**src/rtl/pipe_pkg.sv**
```systemverilog
// Shared pipeline types: datapath width, control-bundle bit positions, ALUOp codes.
// Pure declarations, no timing; no backpressure.
package pipe_pkg;

    localparam int XLEN   = 64;
    localparam int CTRL_W = 9;

    localparam int CTRL_REGWRITE  = 8;
    localparam int CTRL_MEMREAD   = 7;
    localparam int CTRL_MEMWRITE  = 6;
    localparam int CTRL_MEMTOREG  = 5;
    localparam int CTRL_ALUSRC    = 4;
    localparam int CTRL_BRANCH    = 3;
    localparam int CTRL_JUMP      = 2;
    localparam int CTRL_ALUOP_MSB = 1;
    localparam int CTRL_ALUOP_LSB = 0;

    localparam logic [1:0] ALUOP_LOADSTORE = 2'b00;
    localparam logic [1:0] ALUOP_BRANCH    = 2'b01;
    localparam logic [1:0] ALUOP_RTYPE     = 2'b10;
    localparam logic [1:0] ALUOP_ITYPE     = 2'b11;

    typedef logic [CTRL_W-1:0] ctrl_t;

    localparam ctrl_t CTRL_BUBBLE = '0;

    function automatic ctrl_t makeCtrl(input logic regWrite, input logic memRead,
                                       input logic memWrite, input logic memtoReg,
                                       input logic aluSrc, input logic branch,
                                       input logic jump, input logic [1:0] aluOp);
        ctrl_t c;
        c = CTRL_BUBBLE;
        c[CTRL_REGWRITE] = regWrite;
        c[CTRL_MEMREAD]  = memRead;
        c[CTRL_MEMWRITE] = memWrite;
        c[CTRL_MEMTOREG] = memtoReg;
        c[CTRL_ALUSRC]   = aluSrc;
        c[CTRL_BRANCH]   = branch;
        c[CTRL_JUMP]     = jump;
        c[CTRL_ALUOP_MSB:CTRL_ALUOP_LSB] = aluOp;
        return c;
    endfunction

endpackage

```
**src/rtl/id_ex_stage_if.sv**
```systemverilog
// ID/EX boundary bundle: decode fields, regfile read data, WB write port, EX-side outputs.
// master = surrounding pipeline, slave = the id_ex_stage register.
interface id_ex_stage_if #(
    parameter int XLEN   = pipe_pkg::XLEN,
    parameter int CTRL_W = pipe_pkg::CTRL_W,
    parameter int CNT_W  = 32
);
    logic              flush;
    logic              idValid;
    logic [XLEN-1:0]   idPc;
    logic [4:0]        idRs1;
    logic [4:0]        idRs2;
    logic [4:0]        idRd;
    logic [XLEN-1:0]   idImm;
    logic [CTRL_W-1:0] idCtrl;
    logic [XLEN-1:0]   rfRdata1;
    logic [XLEN-1:0]   rfRdata2;
    logic              wbRegwrite;
    logic [4:0]        wbRd;
    logic [XLEN-1:0]   wbData;

    logic              stall;
    logic              exValid;
    logic [XLEN-1:0]   exPc;
    logic [XLEN-1:0]   exImm;
    logic [XLEN-1:0]   exRs1Data;
    logic [XLEN-1:0]   exRs2Data;
    logic [4:0]        exRs1;
    logic [4:0]        exRs2;
    logic [4:0]        exRd;
    logic [CTRL_W-1:0] exCtrl;
    logic [CNT_W-1:0]  bubbleCnt;
    logic [CNT_W-1:0]  flushCnt;

    modport master (
        output flush, idValid, idPc, idRs1, idRs2, idRd, idImm, idCtrl,
               rfRdata1, rfRdata2, wbRegwrite, wbRd, wbData,
        input  stall, exValid, exPc, exImm, exRs1Data, exRs2Data,
               exRs1, exRs2, exRd, exCtrl, bubbleCnt, flushCnt
    );

    modport slave (
        input  flush, idValid, idPc, idRs1, idRs2, idRd, idImm, idCtrl,
               rfRdata1, rfRdata2, wbRegwrite, wbRd, wbData,
        output stall, exValid, exPc, exImm, exRs1Data, exRs2Data,
               exRs1, exRs2, exRd, exCtrl, bubbleCnt, flushCnt
    );
endinterface

```
**src/rtl/hazard_detect.sv**
```systemverilog
// Load-use hazard compare between the load sitting in EX and the ID source registers.
// Purely combinational; a redirect overrides the stall since the ID instruction dies anyway.
module hazard_detect (
    input  logic       idValid,
    input  logic       exValid,
    input  logic       exMemRead,
    input  logic       flush,
    input  logic [4:0] exRd,
    input  logic [4:0] idRs1,
    input  logic [4:0] idRs2,
    output logic       stall
);
    logic hazard;

    assign hazard = idValid && exValid && exMemRead && (exRd != 5'd0)
                 && ((exRd == idRs1) || (exRd == idRs2));
    assign stall  = hazard && !flush;

endmodule

```
**src/rtl/id_ex_stage.sv**
```systemverilog
// ID/EX pipeline register with WB bypass, load-use stall, bubble insertion and perf counters.
// Latency 1 cycle ID->EX; stall holds PC and IF/ID upstream for one cycle per load-use.
module id_ex_stage #(
    parameter int XLEN   = pipe_pkg::XLEN,
    parameter int CTRL_W = pipe_pkg::CTRL_W,
    parameter int CNT_W  = 32
) (
    input  logic         clk,
    input  logic         rst_n,
    id_ex_stage_if.slave bus
);
    import pipe_pkg::*;

    typedef struct packed {
        logic              valid;
        logic [XLEN-1:0]   pc;
        logic [XLEN-1:0]   imm;
        logic [XLEN-1:0]   rs1Data;
        logic [XLEN-1:0]   rs2Data;
        logic [4:0]        rs1;
        logic [4:0]        rs2;
        logic [4:0]        rd;
        logic [CTRL_W-1:0] ctrl;
    } exState_t;

    exState_t         exQ;
    exState_t         exNext;
    logic [CNT_W-1:0] bubbleCntQ;
    logic [CNT_W-1:0] flushCntQ;
    logic [XLEN-1:0]  op1;
    logic [XLEN-1:0]  op2;
    logic             stall;

    hazard_detect uHazard (
        .idValid   (bus.idValid),
        .exValid   (exQ.valid),
        .exMemRead (exQ.ctrl[CTRL_MEMREAD]),
        .flush     (bus.flush),
        .exRd      (exQ.rd),
        .idRs1     (bus.idRs1),
        .idRs2     (bus.idRs2),
        .stall     (stall)
    );

    // Regfile reads before the WB write lands, so a same-cycle writeback must be merged here.
    assign op1 = (bus.wbRegwrite && (bus.wbRd != 5'd0) && (bus.wbRd == bus.idRs1))
               ? bus.wbData : bus.rfRdata1;
    assign op2 = (bus.wbRegwrite && (bus.wbRd != 5'd0) && (bus.wbRd == bus.idRs2))
               ? bus.wbData : bus.rfRdata2;

    always_comb begin
        exNext = '0;
        if (!bus.flush && !stall && bus.idValid) begin
            exNext.valid   = 1'b1;
            exNext.pc      = bus.idPc;
            exNext.imm     = bus.idImm;
            exNext.rs1Data = op1;
            exNext.rs2Data = op2;
            exNext.rs1     = bus.idRs1;
            exNext.rs2     = bus.idRs2;
            exNext.rd      = bus.idRd;
            exNext.ctrl    = bus.idCtrl;
        end
    end

    always_ff @(posedge clk or negedge rst_n) begin
        if (!rst_n) begin
            exQ        <= '0;
            bubbleCntQ <= '0;
            flushCntQ  <= '0;
        end else begin
            exQ <= exNext;
            if (bus.flush) begin
                if (flushCntQ != '1) flushCntQ <= flushCntQ + CNT_W'(1);
            end else if (stall) begin
                if (bubbleCntQ != '1) bubbleCntQ <= bubbleCntQ + CNT_W'(1);
            end
        end
    end

    assign bus.stall     = stall;
    assign bus.exValid   = exQ.valid;
    assign bus.exPc      = exQ.pc;
    assign bus.exImm     = exQ.imm;
    assign bus.exRs1Data = exQ.rs1Data;
    assign bus.exRs2Data = exQ.rs2Data;
    assign bus.exRs1     = exQ.rs1;
    assign bus.exRs2     = exQ.rs2;
    assign bus.exRd      = exQ.rd;
    assign bus.exCtrl    = exQ.ctrl;
    assign bus.bubbleCnt = bubbleCntQ;
    assign bus.flushCnt  = flushCntQ;

endmodule

```
**src/flat_wrapper.sv**
```systemverilog
// flat-port wrapper written by rule: the top's interface ports become plain ports
module id_ex_stage_flat import pipe_pkg::*;
#(
    parameter int XLEN   = pipe_pkg::XLEN,
    parameter int CTRL_W = pipe_pkg::CTRL_W,
    parameter int CNT_W  = 32
)
  (clk, rst_n, bus_flush, bus_idValid, bus_idPc, bus_idRs1, bus_idRs2, bus_idRd, bus_idImm, bus_idCtrl, bus_rfRdata1, bus_rfRdata2, bus_wbRegwrite, bus_wbRd, bus_wbData, bus_stall, bus_exValid, bus_exPc, bus_exImm, bus_exRs1Data, bus_exRs2Data, bus_exRs1, bus_exRs2, bus_exRd, bus_exCtrl, bus_bubbleCnt, bus_flushCnt);
  id_ex_stage_if #(.XLEN(XLEN), .CTRL_W(CTRL_W), .CNT_W(CNT_W)) bus_i ();
  input  logic clk;
  input  logic rst_n;
  input wire logic [$bits(bus_i.flush)-1:0] bus_flush;
  input wire logic [$bits(bus_i.idValid)-1:0] bus_idValid;
  input wire logic [$bits(bus_i.idPc)-1:0] bus_idPc;
  input wire logic [$bits(bus_i.idRs1)-1:0] bus_idRs1;
  input wire logic [$bits(bus_i.idRs2)-1:0] bus_idRs2;
  input wire logic [$bits(bus_i.idRd)-1:0] bus_idRd;
  input wire logic [$bits(bus_i.idImm)-1:0] bus_idImm;
  input wire logic [$bits(bus_i.idCtrl)-1:0] bus_idCtrl;
  input wire logic [$bits(bus_i.rfRdata1)-1:0] bus_rfRdata1;
  input wire logic [$bits(bus_i.rfRdata2)-1:0] bus_rfRdata2;
  input wire logic [$bits(bus_i.wbRegwrite)-1:0] bus_wbRegwrite;
  input wire logic [$bits(bus_i.wbRd)-1:0] bus_wbRd;
  input wire logic [$bits(bus_i.wbData)-1:0] bus_wbData;
  output wire logic [$bits(bus_i.stall)-1:0] bus_stall;
  output wire logic [$bits(bus_i.exValid)-1:0] bus_exValid;
  output wire logic [$bits(bus_i.exPc)-1:0] bus_exPc;
  output wire logic [$bits(bus_i.exImm)-1:0] bus_exImm;
  output wire logic [$bits(bus_i.exRs1Data)-1:0] bus_exRs1Data;
  output wire logic [$bits(bus_i.exRs2Data)-1:0] bus_exRs2Data;
  output wire logic [$bits(bus_i.exRs1)-1:0] bus_exRs1;
  output wire logic [$bits(bus_i.exRs2)-1:0] bus_exRs2;
  output wire logic [$bits(bus_i.exRd)-1:0] bus_exRd;
  output wire logic [$bits(bus_i.exCtrl)-1:0] bus_exCtrl;
  output wire logic [$bits(bus_i.bubbleCnt)-1:0] bus_bubbleCnt;
  output wire logic [$bits(bus_i.flushCnt)-1:0] bus_flushCnt;
  assign bus_i.flush = bus_flush;
  assign bus_i.idValid = bus_idValid;
  assign bus_i.idPc = bus_idPc;
  assign bus_i.idRs1 = bus_idRs1;
  assign bus_i.idRs2 = bus_idRs2;
  assign bus_i.idRd = bus_idRd;
  assign bus_i.idImm = bus_idImm;
  assign bus_i.idCtrl = bus_idCtrl;
  assign bus_i.rfRdata1 = bus_rfRdata1;
  assign bus_i.rfRdata2 = bus_rfRdata2;
  assign bus_i.wbRegwrite = bus_wbRegwrite;
  assign bus_i.wbRd = bus_wbRd;
  assign bus_i.wbData = bus_wbData;
  assign bus_stall = bus_i.stall;
  assign bus_exValid = bus_i.exValid;
  assign bus_exPc = bus_i.exPc;
  assign bus_exImm = bus_i.exImm;
  assign bus_exRs1Data = bus_i.exRs1Data;
  assign bus_exRs2Data = bus_i.exRs2Data;
  assign bus_exRs1 = bus_i.exRs1;
  assign bus_exRs2 = bus_i.exRs2;
  assign bus_exRd = bus_i.exRd;
  assign bus_exCtrl = bus_i.exCtrl;
  assign bus_bubbleCnt = bus_i.bubbleCnt;
  assign bus_flushCnt = bus_i.flushCnt;
  id_ex_stage #(.XLEN(XLEN), .CTRL_W(CTRL_W), .CNT_W(CNT_W)) u_core (.clk(clk), .rst_n(rst_n), .bus(bus_i));
endmodule
```
**config.mk**
```make
export PLATFORM = ihp-sg13g2
export DESIGN_NAME = id_ex_stage_flat
export DESIGN_NICKNAME = d
export VERILOG_FILES = /design/src/rtl/pipe_pkg.sv /design/src/rtl/id_ex_stage_if.sv /design/src/rtl/hazard_detect.sv /design/src/rtl/id_ex_stage.sv /design/src/flat_wrapper.sv
export SDC_FILE = /design/constraint.sdc
export NUM_CORES = 1
export LEC_CHECK = 0
export CAP_MARGIN = 20
export CORE_MARGIN = 20
export CORE_UTILIZATION = 45
export CTS_BUF_LIST = sg13g2_buf_2
export DETAILED_ROUTE_END_ITERATION = 10
export DONT_BUFFER_PORTS = 1
export GPL_TIMING_DRIVEN = 0
export PLACE_DENSITY = 0.74
export SLEW_MARGIN = 40
export SYNTH_ARGS = -nofsm -noshare
export SYNTH_HDL_FRONTEND = slang
export SYNTH_SLANG_ARGS = --single-unit
```
**constraint.sdc**
```tcl
create_clock -name clk -period 2.9 [get_ports clk]
set_clock_uncertainty 0.15 [all_clocks]
set_input_delay 0.435 -clock clk [delete_from_list [all_inputs] [get_ports clk]]
set_output_delay 0.435 -clock clk [all_outputs]
set_load 0.005 [all_outputs]
```
**ihp-sg13g2_excerpts/config.mk**
```make
# Some lines of ihp-sg13g2/config.mk
# A value set with ?= is a default, which the design's own settings replace.
export DONT_USE_CELLS += \
sg13g2_lgcp_1 \
sg13g2_sighold \
sg13g2_slgcp_1 \
sg13g2_dfrbp_2
export IO_PLACER_V ?= Metal2
export IO_PLACER_H ?= Metal3
export MIN_ROUTING_LAYER    ?= Metal2
export MAX_ROUTING_LAYER    ?= Metal5
```
**ihp-sg13g2_excerpts/tech.lef**
```lef
# Some lines of ihp-sg13g2/lef/sg13g2_tech.lef
LAYER Metal1
  TYPE ROUTING ;
  DIRECTION HORIZONTAL ;
  PITCH 0.42 ;
  WIDTH 0.16 ;
END Metal1
LAYER Metal2
  TYPE ROUTING ;
  DIRECTION VERTICAL ;
  PITCH 0.48 ;
  WIDTH 0.20 ;
END Metal2
LAYER Metal3
  TYPE ROUTING ;
  DIRECTION HORIZONTAL ;
  PITCH 0.42 ;
  WIDTH 0.20 ;
END Metal3
LAYER Metal4
  TYPE ROUTING ;
  DIRECTION VERTICAL ;
  PITCH 0.48 ;
  WIDTH 0.20 ;
END Metal4
LAYER Metal5
  TYPE ROUTING ;
  DIRECTION HORIZONTAL ;
  PITCH 0.42 ;
  WIDTH 0.20 ;
END Metal5
# Some lines of ihp-sg13g2/lef/sg13g2_stdcell.lef
SITE CoreSite
  CLASS CORE ;
  SIZE 0.48 BY 3.78 ;
END CoreSite
```
**ihp-sg13g2_excerpts/setRC.tcl**
```tcl
# Some lines of ihp-sg13g2/setRC.tcl
# kohm/um and pF/um, for estimates until the routed wires are extracted.
set_layer_rc -layer Metal2 -resistance 2.53519E-03 -capacitance 1.69121E-04
set_layer_rc -layer Metal3 -resistance 1.54329E-03 -capacitance 1.82832E-04
set_layer_rc -layer Metal4 -resistance 6.31424E-04 -capacitance 1.66454E-04
set_layer_rc -layer Metal5 -resistance 6.84051E-04 -capacitance 8.57431E-05
set_wire_rc -signal -resistance 2.07259E-03 -capacitance 1.73072E-04
set_wire_rc -clock -resistance 2.48603E-03 -capacitance 1.44812E-04
```
**ihp-sg13g2_excerpts/cells.lib**
```liberty
/* An excerpt, not the whole library; the values are those that the flow read. It holds, for a
   selection of cell families, the type with the most instances after synthesis of the first run.
   Some cells of the worst setup path after synthesis of the first run are included. Some of that
   path's arcs have their delay table, with only the index points near the path's slews and loads.
   Of an arc's conditions, only those that set its delay on the path are kept. Everything else is
   left out. */
/* ihp-sg13g2/lib/sg13g2_stdcell_typ_1p20V_25C.lib */
library (sg13g2_stdcell_typ_1p20V_25C) {
  delay_model : table_lookup;
  capacitive_load_unit (1,pf);
  leakage_power_unit : "1pW";
  time_unit : "1ns";
  voltage_unit : "1V";
  nom_temperature : 25;
  nom_voltage : 1.2;
  operating_conditions (sg13g2_stdcell_typ_1p20V_25C) {
    process : 1;
    temperature : 25;
    voltage : 1.2;
  }
  lu_table_template (TIMING_DELAY_7x7ds1) {
    variable_1 : input_net_transition;
    variable_2 : total_output_net_capacitance;
  }
  cell (sg13g2_a21oi_1) {
    area : 9.072;
    cell_leakage_power : 114.477;
    pin (Y) {
      direction : "output";
      function : "!((A1*A2)+B1)";
      max_capacitance : 0.3;
    }
    pin (A1) {
      direction : "input";
      capacitance : 0.00301392;
      rise_capacitance : 0.00298592;
      fall_capacitance : 0.00304192;
    }
    pin (A2) {
      direction : "input";
      capacitance : 0.00304949;
      rise_capacitance : 0.00309582;
      fall_capacitance : 0.00300316;
    }
    pin (B1) {
      direction : "input";
      capacitance : 0.00287829;
      rise_capacitance : 0.0029488;
      fall_capacitance : 0.00280779;
    }
  }
  cell (sg13g2_a22oi_1) {
    area : 10.8486;
    pin (Y) {
      direction : "output";
      function : "!((A1*A2)+(B1*B2))";
      max_capacitance : 0.3;
      timing () {
        related_pin : "A1";
        timing_sense : negative_unate;
        timing_type : combinational;
        when : "(A2 * B1)";
        cell_fall (TIMING_DELAY_7x7ds1) {
          index_1 ("0.0186, 0.0966");
          index_2 ("0.001, 0.0234");
          values ( \
            "0.0444888, 0.13967", \
            "0.0760862, 0.181709" \
          );
        }
      }
    }
    pin (A1) {
      direction : "input";
      capacitance : 0.00310361;
      rise_capacitance : 0.00308057;
      fall_capacitance : 0.00312665;
    }
    pin (A2) {
      direction : "input";
      capacitance : 0.00309569;
      rise_capacitance : 0.00314706;
      fall_capacitance : 0.00304433;
    }
    pin (B1) {
      direction : "input";
      capacitance : 0.00303787;
      rise_capacitance : 0.00317505;
      fall_capacitance : 0.0029007;
    }
    pin (B2) {
      direction : "input";
      capacitance : 0.00301539;
      rise_capacitance : 0.00307879;
      fall_capacitance : 0.002952;
    }
  }
  cell (sg13g2_and2_1) {
    area : 9.072;
    cell_leakage_power : 137.61;
    pin (X) {
      direction : "output";
      function : "(A*B)";
      max_capacitance : 0.3;
    }
    pin (A) {
      direction : "input";
      capacitance : 0.00254256;
      rise_capacitance : 0.00254437;
      fall_capacitance : 0.00254074;
    }
    pin (B) {
      direction : "input";
      capacitance : 0.00253612;
      rise_capacitance : 0.0025895;
      fall_capacitance : 0.00248274;
    }
  }
  cell (sg13g2_buf_1) {
    area : 7.2576;
    pin (X) {
      direction : "output";
      function : "A";
      max_capacitance : 0.3;
      timing () {
        related_pin : "A";
        timing_sense : positive_unate;
        timing_type : combinational;
        cell_fall (TIMING_DELAY_7x7ds1) {
          index_1 ("0.0186, 0.0966");
          index_2 ("0.001, 0.0234");
          values ( \
            "0.0526983, 0.107891", \
            "0.0854813, 0.142136" \
          );
        }
      }
    }
    pin (A) {
      direction : "input";
      capacitance : 0.00226339;
      rise_capacitance : 0.00229273;
      fall_capacitance : 0.00223405;
    }
  }
  cell (sg13g2_dfrbpq_1) {
    area : 48.9888;
    cell_leakage_power : 510.516;
    pin (Q) {
      direction : "output";
      function : "IQ";
      max_capacitance : 0.3;
    }
    pin (CLK) {
      direction : "input";
      capacitance : 0.00276968;
      rise_capacitance : 0.00296935;
      fall_capacitance : 0.00253673;
    }
    pin (D) {
      direction : "input";
      capacitance : 0.00141962;
      rise_capacitance : 0.00140953;
      fall_capacitance : 0.00142972;
    }
    pin (RESET_B) {
      direction : "input";
      capacitance : 0.00508666;
      rise_capacitance : 0.00509659;
      fall_capacitance : 0.00507838;
    }
    ff (IQ,IQN) {
      clear : "RESET_B'";
      clocked_on : "CLK";
      next_state : "D";
    }
  }
  cell (sg13g2_nand2_1) {
    area : 7.2576;
    cell_leakage_power : 81.2456;
    pin (Y) {
      direction : "output";
      function : "!(A*B)";
      max_capacitance : 0.3;
    }
    pin (A) {
      direction : "input";
      capacitance : 0.00288593;
      rise_capacitance : 0.00292764;
      fall_capacitance : 0.00284422;
    }
    pin (B) {
      direction : "input";
      capacitance : 0.00297812;
      rise_capacitance : 0.00309603;
      fall_capacitance : 0.0028602;
    }
  }
  cell (sg13g2_nand4_1) {
    area : 10.8864;
    pin (Y) {
      direction : "output";
      function : "!(A*B*C*D)";
      max_capacitance : 0.3;
      timing () {
        related_pin : "C";
        timing_sense : negative_unate;
        timing_type : combinational;
        cell_fall (TIMING_DELAY_7x7ds1) {
          index_1 ("0.0186, 0.0966, 0.174");
          index_2 ("0.001, 0.0234");
          values ( \
            "0.0791897, 0.257114", \
            "0.10484, 0.287102", \
            "0.122763, 0.31317" \
          );
        }
      }
    }
    pin (A) {
      direction : "input";
      capacitance : 0.00287103;
      rise_capacitance : 0.00290247;
      fall_capacitance : 0.00283958;
    }
    pin (B) {
      direction : "input";
      capacitance : 0.00301034;
      rise_capacitance : 0.00310698;
      fall_capacitance : 0.00291369;
    }
    pin (C) {
      direction : "input";
      capacitance : 0.00302907;
      rise_capacitance : 0.00313842;
      fall_capacitance : 0.00291972;
    }
    pin (D) {
      direction : "input";
      capacitance : 0.00299934;
      rise_capacitance : 0.00312127;
      fall_capacitance : 0.00287742;
    }
  }
  cell (sg13g2_nor3_1) {
    area : 9.072;
    pin (Y) {
      direction : "output";
      function : "!(A+B+C)";
      max_capacitance : 0.3;
      timing () {
        related_pin : "A";
        timing_sense : negative_unate;
        timing_type : combinational;
        cell_rise (TIMING_DELAY_7x7ds1) {
          index_1 ("0.0186, 0.0966, 0.174");
          index_2 ("0.001, 0.0234");
          values ( \
            "0.0767666, 0.275602", \
            "0.10234, 0.302984", \
            "0.117871, 0.324683" \
          );
        }
      }
    }
    pin (A) {
      direction : "input";
      capacitance : 0.00301098;
      rise_capacitance : 0.00297013;
      fall_capacitance : 0.00305182;
    }
    pin (B) {
      direction : "input";
      capacitance : 0.00302226;
      rise_capacitance : 0.00301265;
      fall_capacitance : 0.00303188;
    }
    pin (C) {
      direction : "input";
      capacitance : 0.00289876;
      rise_capacitance : 0.00297618;
      fall_capacitance : 0.00282134;
    }
  }
  cell (sg13g2_xor2_1) {
    area : 14.5152;
    pin (X) {
      direction : "output";
      function : "(A^B)";
      max_capacitance : 0.3;
      timing () {
        related_pin : "A";
        timing_sense : positive_unate;
        timing_type : combinational;
        when : "!B";
        cell_fall (TIMING_DELAY_7x7ds1) {
          index_1 ("0.0186, 0.0966, 0.174");
          index_2 ("0.001, 0.0234, 0.039");
          values ( \
            "0.0876569, 0.14919, 0.184604", \
            "0.116582, 0.179129, 0.214719", \
            "0.136023, 0.200303, 0.236138" \
          );
        }
      }
    }
    pin (A) {
      direction : "input";
      capacitance : 0.00574527;
      rise_capacitance : 0.00581365;
      fall_capacitance : 0.00567688;
    }
    pin (B) {
      direction : "input";
      capacitance : 0.00513561;
      rise_capacitance : 0.00521677;
      fall_capacitance : 0.00505445;
    }
  }
}
```
# == Word-level counts from Yosys, hierarchy flattened ==
# Index checks and enable logic that the tools add are counted.
# word_totals
in_bits,354
ff_bits,345
out_inout_bits,346
elab_cells,40
# classes
add_sub_neg,2
eq_ne,6
reduce_logical,17
n_bitwise,1
n_mux,3
# ops
operator,count
2-to-1 mux 281 bit,1
2-to-1 mux 64 bit,2
adder 32 x 1 -> 32 bit (second input constant),2
!= test 32 bit (second input constant),2
equality test 5 bit,4
logical AND 1 bit,10
nonzero test 5 bit,2
AND reduction 3 bit,1
logical NOT 1 bit,2
AND reduction 2 bit,1
logical OR 1 bit,1
NOT 1 bit,1

# == Depth between registers and ports, before layout ==
# Gate-level depths: netlist of the first run.
# logic_depth
depth_word,9
mapped_depth,11
ltp_nobuf,7

# == Modules after synthesis ==
# A second synthesis of the first run with hierarchy kept.
# hier_totals
hier_cells,1169
area_unflattened_um2,24588.7
# modules_own_cells
module,seq_area_each_um2,n_inst,cells_each,area_per_inst_um2
id_ex_stage,16901.1,1,1150,24360.1
hazard_detect,0.0,1,19,228.6

# == Worst setup path before layout of the first run ==
# No wires, ideal clock.
# synth_path
kind,input to register
start,input bus_idRs2[2]
end,"register u_core.bubbleCntQ[19], in the netlist u_core.bus.bubbleCnt[19]"
arrival_ns,1.419
stages,8
path_buffers,2
path_slack_ns,1.208
setup_time_ns,0.123
t_required_ns,2.627
cell_sequence,xor2_1 > nor3_1 > a22oi_1 > buf_1 > nor4_1 > buf_2 > nand4_1 > xnor2_1
# synth_between
elab_chain_len,5
# synth_rtl
element,line_no,source
"start, declared",flat_wrapper.sv:16,input wire logic [$bits(bus_i.idRs2)-1:0] bus_idRs2;
equality test 5 bit,hazard_detect.sv:16,&& ((exRd == idRs1) || (exRd == idRs2));
logical OR 1 bit,hazard_detect.sv:16,
logical AND 1 bit,hazard_detect.sv:16,
logical AND 1 bit,hazard_detect.sv:17,assign stall = hazard && !flush;
AND reduction 3 bit (no source line),n/a,
"end signal, assigned",id_ex_stage.sv:76,if (bubbleCntQ != '1) bubbleCntQ <= bubbleCntQ + CNT_W'(1);
"end, declared",id_ex_stage.sv:28,logic [CNT_W-1:0] bubbleCntQ;
# No other way between the ends.
# A chain may end at the register's enable or synchronous reset.

# == Cells and area after synthesis of the first run, for the excerpt's cell types ==
# synth_cells_by_type
lib_cell,count,total_area_um2
dfrbpq_1,345,16901.1
nand2_1,281,2039.4
and2_1,165,1496.9
a21oi_1,136,1233.8
buf_1,46,333.8
xor2_1,26,377.4
nand4_1,21,228.6
nor3_1,9,81.6
a22oi_1,3,32.5
types not in the excerpt (22),169,1914.2
total,1201,24639.4

# == Cell delays on the worst setup path before layout of the first run ==
# No wires, ideal clock.
# synth_path_start
kind,input to register
input_arrival_ns,0.4350
# synth_path_arcs
lib_cell,pins,edges,input_transition_ns,output_load_pF,arc_delay_ns,out_arrival_ns
xor2_1,A->X,fall->fall,0.0000,0.0030,0.0864,0.5214
nor3_1,A->Y,fall->rise,0.0505,0.0031,0.1058,0.6272
a22oi_1,A1->Y,rise->fall,0.0829,0.0022,0.0763,0.7034
buf_1,A->X,fall->fall,0.0510,0.0228,0.1206,0.8240
nor4_1,A->Y,fall->rise,0.0783,0.0058,0.1922,1.0162
buf_2,A->X,rise->rise,0.1730,0.0302,0.1638,1.1800
nand4_1,C->Y,rise->fall,0.0756,0.0051,0.1308,1.3108
xnor2_1,B->Y,fall->fall,0.1038,0.0014,0.1077,1.4185
# synth_capture
arrival_ns,1.4185
t_required_ns,2.6269
path_slack_ns,1.2084

==> results of run 1 <==
[where the power goes]
part	total [W]	internal [W]	switching (W)
Combinational	0.000576	0.000353	0.000222
Sequential	0.00674	0.00661	0.000134
Clock	0.00197	0.000696	0.00127
[registers in the layout, indices dropped and copies added (netlist names), 9 cells and up]
signal / flops
u_core.bus.exImm: 64
u_core.bus.exPc: 64
u_core.bus.exRs1Data: 64
u_core.bus.exRs2Data: 64
u_core.bus.bubbleCnt: 32
u_core.bus.flushCnt: 32
u_core.bus.exCtrl: 9
[critical path, delay by kind of cell, from the launching register on]
kind | cells | cell delay [ps]
compound gates | 2 | 320
simple gates | 3 | 310
xor+xnor | 1 | 160
buf+inv | 6 | 1330
flops | 1 | 310
[through the flow]
stage	cell area, sq um	hold slack (ps)	std cells	setup slack [ps]	power [W]
floorplan	24600	122	1201	1210	0.00694
global placement	24600	155	1201	751	0.00705
detailed placement	25100	155	1262	106	0.00708
CTS	30700	-106	1671	190	0.00905
global route	32000	17.3	1750	19.2	0.00948
finish	32000	-90.2	1750	203	0.00929
[cells in the final DEF, fill, tap and decap left out]
cell type,count
dlygate4sd3_1,354
dfrbpq_1,345
nand2_1,281
and2_1,165
a21oi_1,136
buf_2,123
buf_1,107
inv_1,42
xnor2_1,42
xor2_1,26
nand3_1,23
nand4_1,21
nor2_1,10
nor3_1,9
nor4_1,8
and4_1,8
nor2b_1,5
or2_1,5
and3_1,5
mux2_1,5
inv_2,5
antennanp,3
a22oi_1,3
o21ai_1,3
nor3_2,3
buf_8,2
or4_1,2
and4_2,2
nand2b_1,1
nor4_2,1
or2_2,1
a21oi_2,1
or3_1,1
nand3b_1,1
inv_4,1
[worst paths after layout]
kind                                         startpoint                  endpoint  slack (ps)  depth (start not counted)
worst max register to register       u_core.bus.exRd[4]  u_core.bus.exRs1Data[22]         200                         12
worst min-delay path                              rst_n  u_core.bus.exRs1Data[23]         -90                          0
min in group clk                              bus_flush   u_core.bus.flushCnt[15]         130                          4
worst max-delay path                 u_core.bus.exRd[4]  u_core.bus.exRs1Data[22]         200                         12
max in group asynchronous                         rst_n  u_core.bus.exRs1Data[59]        2160                          0
worst min register to register  u_core.bus.flushCnt[25]   u_core.bus.flushCnt[25]         170                          1
[kinds of logic after synthesis]
group                     after synthesis
and+or+nand+nor                       552
xor gates and xnor gates               68
AOI/OAI and AO/OA                     143
muxes                                   5
buffers and inverters                  88
DFF                                   345
[per-layer routing]
metal,track usage (%),vias up
Metal4,1.91,28
Metal1,-,5214
Metal2,34.1,6071
Metal3,18.8,922
Metal5,0.131,-
[cell type report]
type | instances | share of cell area (%)
clock buffers | 97 | 2.75
repair buffers | 416 | 19.5
inverters | 15 | 0.255
diodes | 3 | 0.0511
clock inverters | 33 | 0.607
plain buffers | 73 | 1.90
flip-flops and latches | 345 | 52.9
multi-input cells | 768 | 22.1
[what timing repair did]
action | CTS | global route
hold buffers | 279 | 75
gates resized for setup | 0 | 1
setup endpoints to repair | 0 | 2
setup buffers | 0 | 0
hold endpoints to repair | 282 | 61
==> impl_metrics.py, run 1 <==
metrics = {
    "run_status": {
        "status": "finished, violations left",
        "violations": "negative hold slack, max-fanout violations",
    },
    "timing": {
        "post-route-period-util_pct": 93.0,
        "fmax_ghz": 0.371,
        "layout_min_cycle_time_ps": 2700,
        "finalSetupViolations": 0,
        "max_slew_margin_pct": 74.2,
        "drv_slew": 0,
        "timing.hold.ws_ps": -90.2,
        "rsz0062_at_grt": "no",
        "tns_ps": 0,
        "finalHoldViolCount": 11,
        "drv_fanout": 1,
        "worst_pin_slew_ps": 647,
    },
    "clock_tree": {
        "root_buffer": "buf_2",
        "clkTransAtPathRegs_ps": 90,
        "cts_buffers": 94,
        "clockBufferDepth": 3,
        "h-tree-depth": 4,
        "cts.sinks": 345,
        "cts_tree": "done",
        "clock_latency_ps": 490,
    },
    "detailed_routing": {
        "wl_metal3_mm": 34.0,
        "drc_errors": 0,
        "ant_nets": 0,
        "wl_per_cell_microns": 49.1,
        "via_count": 12235,
        "vias_per_cell": 6.99,
        "wl_metal2_mm": 43.4,
        "finalWirelength_mm": 85.9,
        "dr.pass1.iters": 5,
        "wl_metal4_mm": 8.31,
        "top_layer_used": "Metal5",
        "first_iter_violations": 1465,
    },
    "global_route": {
        "grt_pass1_wl_mm": 108,
        "grt_max_degree": 346,
        "grt.overflow.total": 0,
        "grt_usage_pct": 13.3,
        "grt_pass1_vias": 11059,
        "antenna_found_initial": 1,
    },
    "logic_synthesis": {
        "synth_area_leader_cell": "dfrbpq_1",
        "synthesis.instances": 1201,
        "synth_xor_area_share_pct": 4.01,
        "synth_top_area_share_pct": 68.6,
        "synth.area.top_cells": "dfrbpq_1, nand2_1, and2_1",
        "synth_compound_area_share_pct": 5.31,
        "ys.flop_type": "dfrbpq_1",
        "synthMuxAreaShare_pct": 0.368,
        "synth-seq-cells": 345,
        "mappedNetlistArea_sq_mm": 0.0246,
        "synth_simple_gate_area_share_pct": 18.9,
        "yosys_warnings": 1,
        "synth_cell_types": 31,
        "synth.top_cells.by_count": "dfrbpq_1, nand2_1, and2_1",
        "synth.most_common_cell": "dfrbpq_1",
        "seq_area_frac_synth_pct": 68.6,
        "synth_comb_area_leader": "simple AND/OR/NAND/NOR gates",
        "synthesis.nets": 1555,
        "avgSynthCellArea_sq_um": 20.5,
    },
    "placed_design": {
        "gp_congestion": 0.672,
        "hpwl_mm": 54.9,
        "io_buffer_count": 0,
    },
    "floorplan": {
        "taps": 0,
        "rows": 61,
        "die_area_sq_mm": 0.0751,
        "num_io_pins": 700,
        "initial_core_util_pct": 45.7,
        "core_sq_mm": 0.0539,
        "die_w_microns": 274,
        "die_y_microns": 274,
    },
    "power": {
        "ir_drop_uv": 3390,
        "power_density_mw_per_mm2": 291,
        "power_leakage_nw": 1660,
    },
    "layout": {
        "area_delta_synth_final_pct": 29.7,
        "multi_input_area_sq_mm": 0.00705,
        "drive_above_1_share_pct": 7.96,
        "final_nets": 2067,
        "final_core_util_pct": 59.3,
        "nFillCells": 2421,
        "sequential_cell_area_sq_mm": 0.0169,
    },
    "job": {
        "maxCapViolCount": 0,
    },
    "setup_path": {
        "max_stage_delay_ps": 450,
        "slowest_stage": "dlygate4sd3_1",
        "cp-end-kind": "register",
        "startpoint_type": "register",
        "crit_fanout": 8,
        "crit_type": "register to register",
        "crit_chain": "xor2_1 -> nor2_1 -> a22oi_1 -> buf_1 -> or2_1 -> nand2_1 -> buf_2 -> buf_1 -> buf_1 -> buf_1 -> a21oi_1 -> dlygate4sd3_1",
        "crit_top_cell": "buf_1",
        "crit_required_ps": 3110,
        "arrival_ps": 2910,
    },
    "min_path": {
        "min_path_type": "input pin to async pin",
    },
}
Power figures use the tool's default switching activity.
==> inputs of run 2 (changes only) <==
- CTS_CLUSTER_DIAMETER: unset -> 150
- PLACE_DENSITY: 0.74 -> 0.61
==> impl_metrics.py, run 2 (synthesized netlist as in run 1, its figures left out) <==
metrics = {
    "layout": {
        "drive_above_1_share_pct": 5.53,
        "final_nets": 2031,
        "final_core_util_pct": 58.4,
        "final_cell_mix": "dlygate4sd3_1, dfrbpq_1, nand2_1",
        "final_cells": 1681,
        "fin_area_sq_mm": 0.0315,
        "final_common_cell": "dlygate4sd3_1",
        "diodes": 0,
        "area_delta_synth_final_pct": 27.8,
    },
    "setup_path": {
        "r2r_setup_slack_ps": 290,
        "r2r_end": "u_core.bus.exPc[21]",
        "max_stage_delay_ps": 320,
        "crit_chain": "xor2_1 -> nor3_1 -> a22oi_1 -> buf_1 -> or2_1 -> nand2_1 -> inv_1 -> buf_2 -> buf_1 -> buf_8 -> buf_1 -> buf_2 -> buf_1 -> and2_1",
        "arrival_ps": 2800,
        "reg2reg_from": "u_core.bus.exRd[0]",
        "ff2ff_path_depth": 14,
        "slowest_stage": "dfrbpq_1",
        "crit_top_cell": "buf_1",
        "crit_fanout": 8,
        "crit_type": "register to register",
        "path_buf_inv": 8,
        "startpoint_type": "register",
        "crit_required_ps": 3090,
        "critical-path-top-delay-family": "buffers and inverters",
        "cp-end-kind": "register",
    },
    "clock_tree": {
        "cts-hold-fix-buffers": 265,
        "cts_buffers": 53,
        "cts_tree": "done",
        "clkTransAtPathRegs_ps": 90,
        "cts_resized": 0,
        "clockBufferDepth": 3,
        "h-tree-depth": 3,
        "root_buffer": "buf_2",
        "clock_latency_ps": 490,
        "post-cts-setup-buffers": 0,
        "cts.sinks": 345,
    },
    "timing": {
        "drv_slew": 0,
        "post-route-period-util_pct": 90.0,
        "worst_pin_slew_ps": 448,
        "drv_fanout": 0,
        "finalHoldViolCount": 61,
        "tns_ps": 0,
        "finalSetupViolations": 0,
        "max_slew_margin_pct": 82.1,
        "rsz0062_at_grt": "no",
        "layout_min_cycle_time_ps": 2610,
        "fmax_ghz": 0.383,
        "timing.hold.ws_ps": -50.8,
    },
    "floorplan": {
        "rows": 61,
        "initial_core_util_pct": 45.7,
        "core_sq_mm": 0.0539,
        "die_y_microns": 274,
        "die_w_microns": 274,
        "die_area_sq_mm": 0.0751,
        "num_io_pins": 700,
        "taps": 0,
    },
    "detailed_routing": {
        "dr.pass1.iters": 4,
        "vias_per_cell": 6.63,
        "wl_per_cell_microns": 45.7,
        "first_iter_violations": 846,
        "finalWirelength_mm": 76.8,
        "via_count": 11146,
        "ant_nets": 0,
        "drc_errors": 0,
    },
    "power": {
        "power_density_mw_per_mm2": 276,
        "ir_drop_uv": 5350,
        "power_leakage_nw": 1660,
        "total_power_w": 0.00869,
    },
    "global_route": {
        "grt.overflow.total": 0,
        "grt_usage_pct": 12.4,
        "antenna_found_initial": 0,
        "grt_max_degree": 346,
        "grt_pass1_vias": 10676,
        "grt_pass1_wl_mm": 101,
    },
    "placed_design": {
        "hpwl_mm": 55.8,
        "io_buffer_count": 0,
        "gp_congestion": 0.656,
        "placed_area_sq_mm": 0.0251,
        "dp.cells": 1263,
    },
    "job": {
        "maxCapViolCount": 0,
    },
    "run_status": {
        "violations": "negative hold slack",
        "status": "finished, violations left",
    },
    "min_path": {
        "min_path_type": "input pin to async pin",
    },
}
-- run 2: area by class of cell --
class                   count  area [sq um]
clock inverters             2          23.6
inverters                  15          81.6
flip-flops and latches    345         16900
clock buffers              57           517
repair buffers            421          6310
plain buffers              73           608
fillers                  2566         22400
multi-input cells         768          7050
-- run 2: power breakdown --
group          switching (W)  total (W)  internal, W
clock                0.00105    0.00145     0.000400
sequential          0.000133    0.00669      0.00656
combinational       0.000192   0.000548     0.000356
total                0.00138    0.00869      0.00731
-- run 2: how the worst max path moves through the flow --
| stage | start | endpoint | slack [ps] | cells past startpoint |
|---|---|---|---|---|
| floorplan | bus_idRs2[2] | u_core.bus.bubbleCnt[19] | 1210 | 8 |
| global placement | bus_idRs1[0] | u_core.bus.exRs1Data[61] | 820 | 9 |
| detailed placement | bus_idRs1[4] | u_core.bus.exImm[61] | 230 | 14 |
| CTS | u_core.bus.exRd[0] | u_core.bus.exImm[61] | 280 | 14 |
| global route | u_core.bus.exRd[0] | u_core.bus.exPc[21] | 50 | 14 |
| finish | u_core.bus.exRd[0] | u_core.bus.exPc[21] | 290 | 14 |
-- run 2: metrics by stage --
step / setup WS [ps] / hold slack [ps]
floorplan: 1210 / 122
global placement: 816 / 147
detailed placement: 230 / 161
CTS: 284 / -107
global route: 48.9 / 57.1
finish: 289 / -50.8
-- run 2: layer usage --
| layer | wire (microns) | vias up | GRT usage [%] | part of all wire, % |
|---|---|---|---|---|
| Metal1 | - | 5106 | - | - |
| Metal4 | 4310 | 14 | 0.814 | 5.6 |
| Metal3 | 32300 | 488 | 18.7 | 42 |
| Metal2 | 40000 | 5538 | 31.3 | 52 |
| Metal5 | 137 | - | 0.113 | 0.18 |
-- run 2: worst register-to-register path: cells and delay by family (launching register included) --
kind / cells / stage delay [ps]
AOI/OAI and AO/OA: 1 / 120
xor gates and xnor gates: 1 / 150
buffers and inverters: 8 / 1300
DFF: 1 / 320
and+or+nand+nor: 4 / 460
==> inputs of run 3 (changes only) <==
- SYNTH_HIERARCHICAL: unset -> 1
- TNS_END_PERCENT: unset -> 30
==> impl_metrics.py, run 3 <==
metrics = {
    "run_status": {
        "status": "finished, violations left",
        "violations": "negative hold slack",
    },
    "detailed_routing": {
        "ant_nets": 0,
        "first_iter_violations": 1157,
        "vias_per_cell": 7.01,
        "drc_errors": 0,
        "dr.pass1.iters": 5,
        "finalWirelength_mm": 83.1,
        "via_count": 11959,
        "wl_per_cell_microns": 48.7,
    },
    "power": {
        "power_frac_comb_pct": 7.0,
        "power_leakage_nw": 1630,
        "power_density_mw_per_mm2": 271,
        "intPower_w": 0.00733,
        "power.switching_w": 0.00142,
        "power.share.switching_pct": 16.2,
        "p_seq_share_pct": 76.3,
        "ir_drop_uv": 3080,
        "clkPwrFrac_pct": 16.7,
    },
    "logic_synthesis": {
        "ys.flop_type": "dfrbpq_1",
        "synth.most_common_cell": "dfrbpq_1",
        "synth.top_cells.by_count": "dfrbpq_1, and2_1, nand3_1",
        "synth.area.top_cells": "dfrbpq_1, and2_1, nand3_1",
        "synth_top_area_share_pct": 68.7,
        "mappedNetlistArea_sq_mm": 0.0246,
        "synthesis.nets": 1523,
        "avgSynthCellArea_sq_um": 21.0,
        "synthesis.instances": 1169,
        "synth-seq-cells": 345,
        "seq_area_frac_synth_pct": 68.7,
        "yosys_warnings": 5,
        "synth_area_leader_cell": "dfrbpq_1",
        "synth_cell_types": 33,
    },
    "layout": {
        "area_delta_synth_final_pct": 31.4,
        "final_common_cell": "dlygate4sd3_1",
        "final_core_util_pct": 60.1,
        "final_cell_mix": "dlygate4sd3_1, dfrbpq_1, and2_1",
        "diodes": 0,
        "final_nets": 2055,
        "nFillCells": 2450,
        "drive_above_1_share_pct": 5.34,
    },
    "floorplan": {
        "die_y_microns": 274,
        "die_w_microns": 274,
        "rows": 61,
        "core_sq_mm": 0.0538,
        "initial_core_util_pct": 45.7,
        "num_io_pins": 700,
        "taps": 0,
        "die_area_sq_mm": 0.0749,
    },
    "clock_tree": {
        "cts_tree": "done",
        "clkTransAtPathRegs_ps": 90,
        "cts.sinks": 345,
        "clockBufferDepth": 3,
        "h-tree-depth": 3,
        "cts_buffers": 53,
        "clock_latency_ps": 480,
        "post-cts-setup-buffers": 0,
        "root_buffer": "buf_2",
    },
    "setup_path": {
        "arrival_ps": 3000,
        "critical-path-top-delay-family": "buffers and inverters",
        "crit_required_ps": 3110,
        "crit_fanout": 8,
        "r2r_setup_slack_ps": 110,
        "max_stage_delay_ps": 440,
        "crit_top_cell": "buf_1",
        "crit_chain": "xor2_1 -> nor3_1 -> nand3_1 -> a221oi_1 -> nor3_1 -> buf_1 -> buf_2 -> buf_2 -> buf_1 -> buf_1 -> nand2_1 -> o21ai_1 -> dlygate4sd3_1",
        "startpoint_type": "register",
        "crit_type": "register to register",
        "slowest_stage": "dlygate4sd3_1",
        "cp-end-kind": "register",
        "path_buf_inv": 6,
    },
    "timing": {
        "layout_min_cycle_time_ps": 2790,
        "fmax_ghz": 0.358,
        "finalHoldViolCount": 8,
        "drv_fanout": 0,
        "worst_pin_slew_ps": 540,
        "timing.hold.ws_ps": -33.8,
        "post-route-period-util_pct": 96.2,
        "tns_ps": 0,
        "setup_ws_ps": 110,
        "max_slew_margin_pct": 78.5,
        "finalSetupViolations": 0,
        "drv_slew": 0,
    },
    "global_route": {
        "antenna_found_initial": 2,
        "grt_usage_pct": 12.9,
        "grt.overflow.total": 0,
        "grt_pass1_wl_mm": 106,
        "grt_max_degree": 346,
        "grt_pass1_vias": 10797,
    },
    "placed_design": {
        "hpwl_mm": 57.7,
        "gp_congestion": 0.663,
        "post-place-ws_ps": -63.3,
        "io_buffer_count": 0,
    },
    "min_path": {
        "min_path_type": "input pin to async pin",
    },
    "job": {
        "maxCapViolCount": 0,
    },
}
[run 3: worst register-to-register path, stage by stage (launching register included)]
cell	delay, ps
dfrbpq_1	260
xor2_1	130
nor3_1	120
nand3_1	90
a221oi_1	400
nor3_1	120
buf_1	150
buf_2	120
buf_2	140
buf_1	110
buf_1	170
nand2_1	150
o21ai_1	130
dlygate4sd3_1	440
[run 3: cell type report]
type	instances	area (sq um)	area share, %
flip-flops and latches	345	16900	52.3
repair buffers	477	7190	22.2
multi-input cells	720	6910	21.4
plain buffers	82	653	2.02
clock buffers	57	517	1.60
inverters	22	120	0.370
clock inverters	2	23.6	0.0730
[run 3: power groups by stage]
stage,Clock (W),Combinational [W],Sequential [W]
after global placement,0,0.000223,0.00684
after CTS,0.00141,0.000462,0.00669
after detailed placement,0,0.000249,0.00684
after global routing,0.00160,0.000649,0.00669
after floorplan,0,0.000174,0.00676
final,0.00146,0.000613,0.00668
[run 3: what timing repair did]
| item | CTS | global route |
|---|---|---|
| endpoints found under the setup margin | 0 | 79 |
| hold buffers | 261 | 148 |
| hold endpoints to repair | 281 | 84 |
| gates resized for setup | 0 | 11 |
[run 3: final timing paths]
check,startpoint,to,cells after the start
max,u_core/bus.exRd[4],u_core/bus.exRs2Data[22],13
min,rst_n,u_core/bus.exImm[20],0
max reg2reg,u_core/bus.exRd[4],u_core/bus.exRs2Data[22],13
min reg2reg,u_core/bus.flushCnt[25],u_core/bus.flushCnt[25],1
max in group asynchronous,rst_n,u_core/bus.exRs1Data[10],0
min in group clk,u_core/bus.flushCnt[25],u_core/bus.flushCnt[25],1
[run 3: logic make-up after synthesis]
group / Yosys count / share of synthesized area [%]
AO/OA/AOI/OAI: 153 / 5.70
XOR/XNOR: 61 / 3.60
buffers and inverters: 104 / 3.14
flip-flops: 345 / 68.7
multiplexers: 2 / 0.148
AND/OR/NAND/NOR: 504 / 18.7
[run 3: through the flow]
stage	total power, W	cell area, sq um	instances	hold WS (ps)
6_report	0.00875	32300	1705	-33.8
2_1_floorplan	0.00694	24600	1169	122
5_1_grt	0.00894	32300	1705	1.77
4_1_cts	0.00856	29900	1557	-110
3_3_place_gp	0.00707	24600	1169	147
3_5_place_dp	0.00709	25100	1237	147
[run 3: layer usage]
layer | share of wire (%) | wire length (microns) | track usage [%] | vias to the layer above
Metal4 | 7.1 | 5940 | 0.529 | 30
Metal1 | - | - | - | 5256
Metal5 | 0.31 | 261 | 0 | -
Metal2 | 49 | 40900 | 31.7 | 5951
Metal3 | 43 | 36000 | 20.6 | 722
